### config.mk
export PLATFORM = ihp-sg13g2
export DESIGN_NAME = lsu_writeback
export DESIGN_NICKNAME = d
export VERILOG_FILES = /design/src/rtl/lsu_writeback_pkg.sv /design/src/rtl/lsu_writeback_load_align.sv /design/src/rtl/lsu_writeback.sv
export SDC_FILE = /design/constraint.sdc
export NUM_CORES = 1
export LEC_CHECK = 0
export BUFFER_PORTS_ARGS = -buffer_cell sg13g2_buf_2
export CORE_MARGIN = 17
export CORE_UTILIZATION = 24
export CTS_BUF_LIST = sg13g2_buf_4 sg13g2_buf_8 sg13g2_buf_16
export DETAILED_ROUTE_END_ITERATION = 6
export PLACE_DENSITY = 0.45
export SLEW_MARGIN = 5
export SYNTH_ARGS = -nofsm -noshare
export SYNTH_HDL_FRONTEND = slang
export SYNTH_HIERARCHICAL = 1
export SYNTH_SLANG_ARGS = --single-unit
### constraint.sdc
create_clock -name clk -period 3.23 [get_ports clk]
set_input_delay 0.4845 -clock clk [delete_from_list [all_inputs] [get_ports clk]]
set_output_delay 0.4845 -clock clk [all_outputs]
set_load 0.02 [all_outputs]
### src/rtl/lsu_writeback_pkg.sv
// Shared types and helpers for the load/store writeback unit.
// Contents:
//   word_t / reg_addr_t   data word and register-index types
//   mem_size_t            access size/sign, encoded as RISC-V funct3
//   lsu_state_t           control FSM states
//   fault_cause_t         2-bit fault code reported alongside a fault pulse
//   helper functions      funct3 legality, alignment, store strobes and lanes
package lsu_writeback_pkg;

    localparam int WORD_W  = 32;
    localparam int WSTRB_W = 4;

    typedef logic [WORD_W-1:0]  word_t;
    typedef logic [4:0]         reg_addr_t;
    typedef logic [WSTRB_W-1:0] wstrb_t;

    typedef enum logic [2:0] {
        MEM_B  = 3'b000,
        MEM_H  = 3'b001,
        MEM_W  = 3'b010,
        MEM_BU = 3'b100,
        MEM_HU = 3'b101
    } mem_size_t;

    typedef enum logic [2:0] {
        ST_IDLE  = 3'd0,
        ST_CHECK = 3'd1,
        ST_REQ   = 3'd2,
        ST_WAIT  = 3'd3,
        ST_RESP  = 3'd4
    } lsu_state_t;

    typedef logic [1:0] fault_cause_t;

    localparam fault_cause_t FC_NONE     = 2'b00;
    localparam fault_cause_t FC_MISALIGN = 2'b01;
    localparam fault_cause_t FC_TIMEOUT  = 2'b10;
    localparam fault_cause_t FC_ILLEGAL  = 2'b11;

    // Stores only exist in the signed encodings B/H/W; loads reject 011/110/111.
    function automatic logic funct3_illegal(input logic is_store, input logic [2:0] funct3);
        logic bad;
        if (is_store) begin
            bad = (funct3 != MEM_B) && (funct3 != MEM_H) && (funct3 != MEM_W);
        end else begin
            bad = (funct3 == 3'b011) || (funct3 == 3'b110) || (funct3 == 3'b111);
        end
        return bad;
    endfunction

    function automatic logic addr_misaligned(input logic [2:0] funct3, input logic [1:0] addr_lo);
        logic bad;
        case (funct3)
            MEM_H, MEM_HU: bad = addr_lo[0];
            MEM_W:         bad = (addr_lo != 2'b00);
            default:       bad = 1'b0;
        endcase
        return bad;
    endfunction

    function automatic wstrb_t store_strobe(input logic [2:0] funct3, input logic [1:0] addr_lo);
        wstrb_t strb;
        case (funct3)
            MEM_B:   strb = 4'b0001 << addr_lo;
            MEM_H:   strb = addr_lo[1] ? 4'b1100 : 4'b0011;
            MEM_W:   strb = 4'b1111;
            default: strb = 4'b0000;
        endcase
        return strb;
    endfunction

    // Replicate the store data across every lane so the strobe alone selects the target bytes.
    function automatic word_t store_lanes(input logic [2:0] funct3, input word_t wdata);
        word_t lanes;
        case (funct3)
            MEM_B:   lanes = {4{wdata[7:0]}};
            MEM_H:   lanes = {2{wdata[15:0]}};
            default: lanes = wdata;
        endcase
        return lanes;
    endfunction

endpackage

### src/rtl/lsu_writeback_load_align.sv
// Load data alignment: picks the addressed byte/half out of a memory word and
// sign- or zero-extends it according to funct3. Purely combinational.
// Ports:
//   rdata_i    raw word returned by data memory
//   addr_lo_i  byte offset within the word (addr[1:0])
//   funct3_i   access size/sign (B/H/W/BU/HU)
//   data_o     register-ready value
module lsu_writeback_load_align
    import lsu_writeback_pkg::*;
(
    input  word_t      rdata_i,
    input  logic [1:0] addr_lo_i,
    input  logic [2:0] funct3_i,
    output word_t      data_o
);

    logic [7:0]  byte_s;
    logic [15:0] half_s;

    // Lane selection followed by size/sign extension.
    always_comb begin
        case (addr_lo_i)
            2'b00:   byte_s = rdata_i[7:0];
            2'b01:   byte_s = rdata_i[15:8];
            2'b10:   byte_s = rdata_i[23:16];
            2'b11:   byte_s = rdata_i[31:24];
            default: byte_s = 8'h00;
        endcase

        if (addr_lo_i[1]) begin
            half_s = rdata_i[31:16];
        end else begin
            half_s = rdata_i[15:0];
        end

        case (funct3_i)
            MEM_B:   data_o = {{24{byte_s[7]}}, byte_s};
            MEM_BU:  data_o = {24'h000000, byte_s};
            MEM_H:   data_o = {{16{half_s[15]}}, half_s};
            MEM_HU:  data_o = {16'h0000, half_s};
            default: data_o = rdata_i;
        endcase
    end

endmodule

### src/rtl/lsu_writeback.sv
// Multi-cycle load/store unit between execute and data memory. Takes one
// request at a time, checks funct3 legality and alignment, performs a
// valid/ready memory request, aligns load data and writes it back to the
// register file. All outputs are registered.
// Ports:
//   clk, rst_n                      clock and asynchronous active-low reset
//   req_*                           request from execute (req_ready high only when idle)
//   mem_req_valid/ready, mem_we,
//   mem_addr, mem_wdata, mem_wstrb  memory request channel (word-aligned address)
//   mem_rvalid, mem_rdata           memory read response
//   wb_en, wb_rd, wb_data           register file write port
//   done, fault, fault_cause        completion / abort pulses
module lsu_writeback
    import lsu_writeback_pkg::*;
#(
    parameter int XLEN    = 32,
    parameter int TIMEOUT = 255
)(
    input  logic            clk,
    input  logic            rst_n,
    input  logic            req_valid,
    output logic            req_ready,
    input  logic            req_is_store,
    input  logic [2:0]      req_funct3,
    input  logic [XLEN-1:0] req_addr,
    input  logic [XLEN-1:0] req_wdata,
    input  logic [4:0]      req_rd,
    output logic            mem_req_valid,
    input  logic            mem_req_ready,
    output logic            mem_we,
    output logic [XLEN-1:0] mem_addr,
    output logic [XLEN-1:0] mem_wdata,
    output logic [3:0]      mem_wstrb,
    input  logic            mem_rvalid,
    input  logic [XLEN-1:0] mem_rdata,
    output logic            wb_en,
    output logic [4:0]      wb_rd,
    output logic [XLEN-1:0] wb_data,
    output logic            done,
    output logic            fault,
    output logic [1:0]      fault_cause
);

    localparam logic [9:0] TIMEOUT_C = 10'(TIMEOUT);

    lsu_state_t   state_q, state_d;
    logic         store_q, store_d;
    logic [2:0]   funct3_q, funct3_d;
    word_t        addr_q, addr_d;
    word_t        wdata_q, wdata_d;
    reg_addr_t    rd_q, rd_d;
    logic [9:0]   cnt_q, cnt_d;
    logic         req_ready_q, req_ready_d;
    logic         mem_req_valid_q, mem_req_valid_d;
    logic         mem_we_q, mem_we_d;
    word_t        mem_addr_q, mem_addr_d;
    word_t        mem_wdata_q, mem_wdata_d;
    wstrb_t       mem_wstrb_q, mem_wstrb_d;
    logic         wb_en_q, wb_en_d;
    reg_addr_t    wb_rd_q, wb_rd_d;
    word_t        wb_data_q, wb_data_d;
    logic         done_q, done_d;
    logic         fault_q, fault_d;
    fault_cause_t fault_cause_q, fault_cause_d;
    word_t        load_data_s;

    lsu_writeback_load_align u_load_align (
        .rdata_i   (mem_rdata),
        .addr_lo_i (addr_q[1:0]),
        .funct3_i  (funct3_q),
        .data_o    (load_data_s)
    );

    // Next-state and registered-output computation for the control FSM.
    always_comb begin
        state_d       = state_q;
        store_d       = store_q;
        funct3_d      = funct3_q;
        addr_d        = addr_q;
        wdata_d       = wdata_q;
        rd_d          = rd_q;
        cnt_d         = cnt_q;
        mem_we_d      = mem_we_q;
        mem_addr_d    = mem_addr_q;
        mem_wdata_d   = mem_wdata_q;
        mem_wstrb_d   = mem_wstrb_q;
        wb_en_d       = 1'b0;
        wb_rd_d       = wb_rd_q;
        wb_data_d     = wb_data_q;
        done_d        = 1'b0;
        fault_d       = 1'b0;
        fault_cause_d = FC_NONE;

        case (state_q)
            ST_IDLE: begin
                if (req_valid && req_ready_q) begin
                    store_d  = req_is_store;
                    funct3_d = req_funct3;
                    addr_d   = req_addr;
                    wdata_d  = req_wdata;
                    rd_d     = req_rd;
                    state_d  = ST_CHECK;
                end else begin
                    state_d  = ST_IDLE;
                end
            end
            ST_CHECK: begin
                // Illegal encoding outranks misalignment.
                if (funct3_illegal(store_q, funct3_q)) begin
                    fault_d       = 1'b1;
                    fault_cause_d = FC_ILLEGAL;
                    state_d       = ST_IDLE;
                end else if (addr_misaligned(funct3_q, addr_q[1:0])) begin
                    fault_d       = 1'b1;
                    fault_cause_d = FC_MISALIGN;
                    state_d       = ST_IDLE;
                end else begin
                    mem_we_d    = store_q;
                    mem_addr_d  = {addr_q[31:2], 2'b00};
                    if (store_q) begin
                        mem_wstrb_d = store_strobe(funct3_q, addr_q[1:0]);
                        mem_wdata_d = store_lanes(funct3_q, wdata_q);
                    end else begin
                        mem_wstrb_d = 4'b0000;
                        mem_wdata_d = 32'h0000_0000;
                    end
                    state_d     = ST_REQ;
                end
            end
            ST_REQ: begin
                if (mem_req_ready) begin
                    if (store_q) begin
                        done_d  = 1'b1;
                        state_d = ST_RESP;
                    end else begin
                        cnt_d   = 10'd0;
                        state_d = ST_WAIT;
                    end
                end else begin
                    state_d = ST_REQ;
                end
            end
            ST_WAIT: begin
                // Data arriving on the timeout cycle still completes the load.
                if (mem_rvalid) begin
                    done_d  = 1'b1;
                    state_d = ST_RESP;
                    if (rd_q != 5'd0) begin
                        wb_en_d   = 1'b1;
                        wb_rd_d   = rd_q;
                        wb_data_d = load_data_s;
                    end else begin
                        wb_en_d   = 1'b0;
                    end
                end else if ((cnt_q + 10'd1) == TIMEOUT_C) begin
                    cnt_d         = 10'd0;
                    fault_d       = 1'b1;
                    fault_cause_d = FC_TIMEOUT;
                    state_d       = ST_IDLE;
                end else begin
                    cnt_d = cnt_q + 10'd1;
                end
            end
            ST_RESP: begin
                // Completion pulses are visible during this state.
                state_d = ST_IDLE;
            end
            default: begin
                state_d = ST_IDLE;
            end
        endcase

        req_ready_d     = (state_d == ST_IDLE);
        mem_req_valid_d = (state_d == ST_REQ);
    end

    // State and output registers with asynchronous reset.
    always_ff @(posedge clk or negedge rst_n) begin
        if (!rst_n) begin
            state_q         <= ST_IDLE;
            store_q         <= 1'b0;
            funct3_q        <= 3'b000;
            addr_q          <= 32'h0000_0000;
            wdata_q         <= 32'h0000_0000;
            rd_q            <= 5'd0;
            cnt_q           <= 10'd0;
            req_ready_q     <= 1'b1;
            mem_req_valid_q <= 1'b0;
            mem_we_q        <= 1'b0;
            mem_addr_q      <= 32'h0000_0000;
            mem_wdata_q     <= 32'h0000_0000;
            mem_wstrb_q     <= 4'b0000;
            wb_en_q         <= 1'b0;
            wb_rd_q         <= 5'd0;
            wb_data_q       <= 32'h0000_0000;
            done_q          <= 1'b0;
            fault_q         <= 1'b0;
            fault_cause_q   <= FC_NONE;
        end else begin
            state_q         <= state_d;
            store_q         <= store_d;
            funct3_q        <= funct3_d;
            addr_q          <= addr_d;
            wdata_q         <= wdata_d;
            rd_q            <= rd_d;
            cnt_q           <= cnt_d;
            req_ready_q     <= req_ready_d;
            mem_req_valid_q <= mem_req_valid_d;
            mem_we_q        <= mem_we_d;
            mem_addr_q      <= mem_addr_d;
            mem_wdata_q     <= mem_wdata_d;
            mem_wstrb_q     <= mem_wstrb_d;
            wb_en_q         <= wb_en_d;
            wb_rd_q         <= wb_rd_d;
            wb_data_q       <= wb_data_d;
            done_q          <= done_d;
            fault_q         <= fault_d;
            fault_cause_q   <= fault_cause_d;
        end
    end

    assign req_ready     = req_ready_q;
    assign mem_req_valid = mem_req_valid_q;
    assign mem_we        = mem_we_q;
    assign mem_addr      = mem_addr_q;
    assign mem_wdata     = mem_wdata_q;
    assign mem_wstrb     = mem_wstrb_q;
    assign wb_en         = wb_en_q;
    assign wb_rd         = wb_rd_q;
    assign wb_data       = wb_data_q;
    assign done          = done_q;
    assign fault         = fault_q;
    assign fault_cause   = fault_cause_q;

endmodule

==> metrics.md <==
| Metric | Value |
|---|---|
| Status | complete, but fails checks |
| Failing checks | fanout limit |
| Startpoint Class | flop |
| Static leakage | 3090 nW |
| Post-Syn Area | 16,600 sq um |
| Root Driver | buf_8 |
| GR Util Metal3 | 0.105 |
| Skew-Pair Late Insertion Delay | 0.38 ns |
| Placed inst area | 18,500 sq um |
| Reg clk slew, reported paths | 0.03 ns |
| WS Path Type | flop to flop |
| Post-route insts no fill | 1,047 |
| Starting DRT DRC Count | 337 |
| Die area | 88,000 sq um |
| Final TNS setup | 0 ns |
| Final core occ | 0.297 |
| Fin crit share | 0.541 |
| CP endpoint kind | flop |
| Critical Path Fanout Max | 8 |
| Sequential area share after synthesis | 0.580 |
| GRT Total Usage | 0.0588 |
| Worst path required time | 3.49 ns |
| Power per cell area | 535 nW/um^2 |
| Initial antenna violation count | 0 |
| CTS tree | built |
| CTS Sinks | 196 |
| Ant. Diodes | 0 |
| Remaining DRCs | 0 |
| CP arrival | 2.01 ns |
| Final nets | 1,155 |
| First-pass GRT wire length | 57.5 mm |
| Hold Fails Final Rpt | 0 |
| HPWL Detailed | 31.6 mm |
| Synth Instances | 737 |
| Layout Skew | 0.00689 ns |
| Multi-input gate area | 6070 sq um |
| FP Rows | 68 |
| Fraction of layout instances using a drive strength above 1 | 0.265 |
| Final Worst Setup Slack | 1.48 ns |
| Fmax | 572 MHz |
| Metal2 Use GR | 0.133 |
| Final Cell Area | 20,000 sq um |
| Vias per Instance | 6.21 |
| Flop2flop setup slack | 1.48 ns |
| Max Slew Vio Count | 0 |
| Worst slew margin | 0.698 |
| Final Hold Slack | 0.281 ns |
| Buffers added on ports | 220 |
| Hold_buf cts | 0 |
| Gpl congestion | 0.530 |
| Height of the die | 297 microns |
| Max-fanout violation count | 1 |
| Routed wire per std cell | 38.0 microns |
| Global route overflow | 0 |
| Most used routing layer | Metal2 |
| CORE AREA | 67,400 sq um |
| Commonest non-fill, non-tap cell in the layout | buf_2 |
| Clock Path Buffers | 3 |
| Peak VDD IR | 0.00558 V |
| DRT Pass-1 Iters | 4 |
| Largest net degree at the start of global routing | 17 |
| Final min period | 1.75 ns |
| Vias in the first global route | 7,333 |
| Worst-Margin Slew | 0.757 ns |
| Post-CTS Resized | 0 |
| Post-place setup slack | 1.34 ns |
| Max H-tree Level | 5 |
| # setup viols final | 0 |
| Most frequent cells in the layout | buf_2, dfrbpq_1, mux2_1 |
| Min-delay worst type | primary input to flop |
| # IOs | 223 |
| Post-synthesis register bit count | 196 |
| Sequential cell area | 9600 sq um |
| RSZ-0062 raised after global routing | no |
| Die width | 297 microns |
| FILL cells | 4,442 |
| Total power | 10.7 mW |
| Synth-to-Final Area Change | 20.6% |
| Post-synthesis average cell area | 22.5 sq um |
| N_taps | 0 |
| Initial core utilization | 0.246 |
| Synthesis Warnings | 4 |
| Routed wire length | 39.7 mm |
| Unique masters post-synth | 33 |
| Vias | 6,504 |
| MaxCap Viol Count | 0 |
| Grt Metal4 use | 0 |
| Post-CTS Repair Setup Buffers | 0 |
| Inst Count DP | 994 |
| Remaining antenna violation count | 0 |
| TritonCTS Buffers | 49 |
==> kinds of logic (layout without fill, tap and decap cells) <==
logic type | count (synthesis) | count (layout) | share of synthesized area
flops | 196 | 196 | 0.580
other cells | 1 | 2 | 0.000438
mux | 183 | 183 | 0.203
compound gates | 142 | 142 | 0.0854
simple gates | 142 | 142 | 0.0779
buf+inv | 73 | 382 | 0.0536
==> synth_stat cells <==
cell,number,area (sq um)
mux2_1,181,3280
nor2_2,1,10.9
a21oi_2,1,14.5
a21oi_1,5,45.4
buf_16,3,136
nor4_2,1,21.8
tielo,1,7.26
buf_1,22,160
o21ai_1,90,816
buf_8,8,189
mux4_1,2,76.2
or2_1,1,9.07
nand2_1,48,348
nand2b_1,14,127
nand2b_2,1,14.5
and4_1,2,29.0
nor2b_1,3,27.2
nand3_1,27,245
a21o_1,21,267
nor2b_2,2,25.4
nor4_1,6,65.3
nand3b_1,5,63.5
buf_2,16,145
dfrbpq_1,196,9600
buf_4,14,203
nand4_1,10,109
inv_1,10,54.4
a22oi_1,25,271
and2_1,4,36.3
or4_1,3,43.5
nor3_1,4,36.3
or3_1,1,12.7
nor2_1,9,65.3
==> final cells by class <==
type | count | area share
inverters | 10 | 0.00272
tie cells | 2 | 0.000726
multi-input cells | 467 | 0.304
clock buffers | 49 | 0.0753
flip-flops and latches | 196 | 0.481
clock inverters | 4 | 0.00109
repair buffers | 319 | 0.136
==> path summary, 6_finish.rpt <==
check | cells past startpoint | to | start
min in group asynchronous | 1 | wdata_q[17] | rst_n
min reg2reg | 2 | mem_wdata[7] | mem_wdata[7]
max in group asynchronous | 5 | addr_q[15] | rst_n
max reg2reg | 6 | wb_data[12] | state_q[0]
max | 6 | wb_data[12] | state_q[0]
min | 2 | mem_req_valid | mem_req_ready
==> flip-flops by register name, summed over array words and instances, names as in the netlist, 2 cells and up <==
name	count
cnt_q	10
fault_cause	2
wb_data	32
wb_rd	5
funct3_q	3
mem_wstrb	4
mem_addr	30
state_q	2
mem_wdata	32
wdata_q	32
addr_q	32
rd_q	5
==> worst max-delay path, cell delays in order, from the launching register on <==
cell	delay, ns
dfrbpq_1	0.24
nor2b_2	0.19
nand3_1	0.26
a21oi_2	0.20
buf_1	0.25
buf_1	0.27
mux2_1	0.21
==> routing by layer <==
| metal | vias up | wire, microns | part of all wire |
|---|---|---|---|
| Metal5 | - | 0 | 0 |
| Metal4 | 0 | 301 | 0.0076 |
| Metal3 | 50 | 19400 | 0.49 |
| Metal2 | 3037 | 20000 | 0.50 |
| Metal1 | 3417 | - | - |
==> where the power goes <==
part | internal, mW | switching, mW | total [mW]
clock network | 1.47 | 0.752 | 2.23
logic | 1.54 | 1.58 | 3.12
registers | 4.83 | 0.514 | 5.34
total | 7.84 | 2.85 | 10.7
No activity file was read; power rests on OpenSTA's default activity.
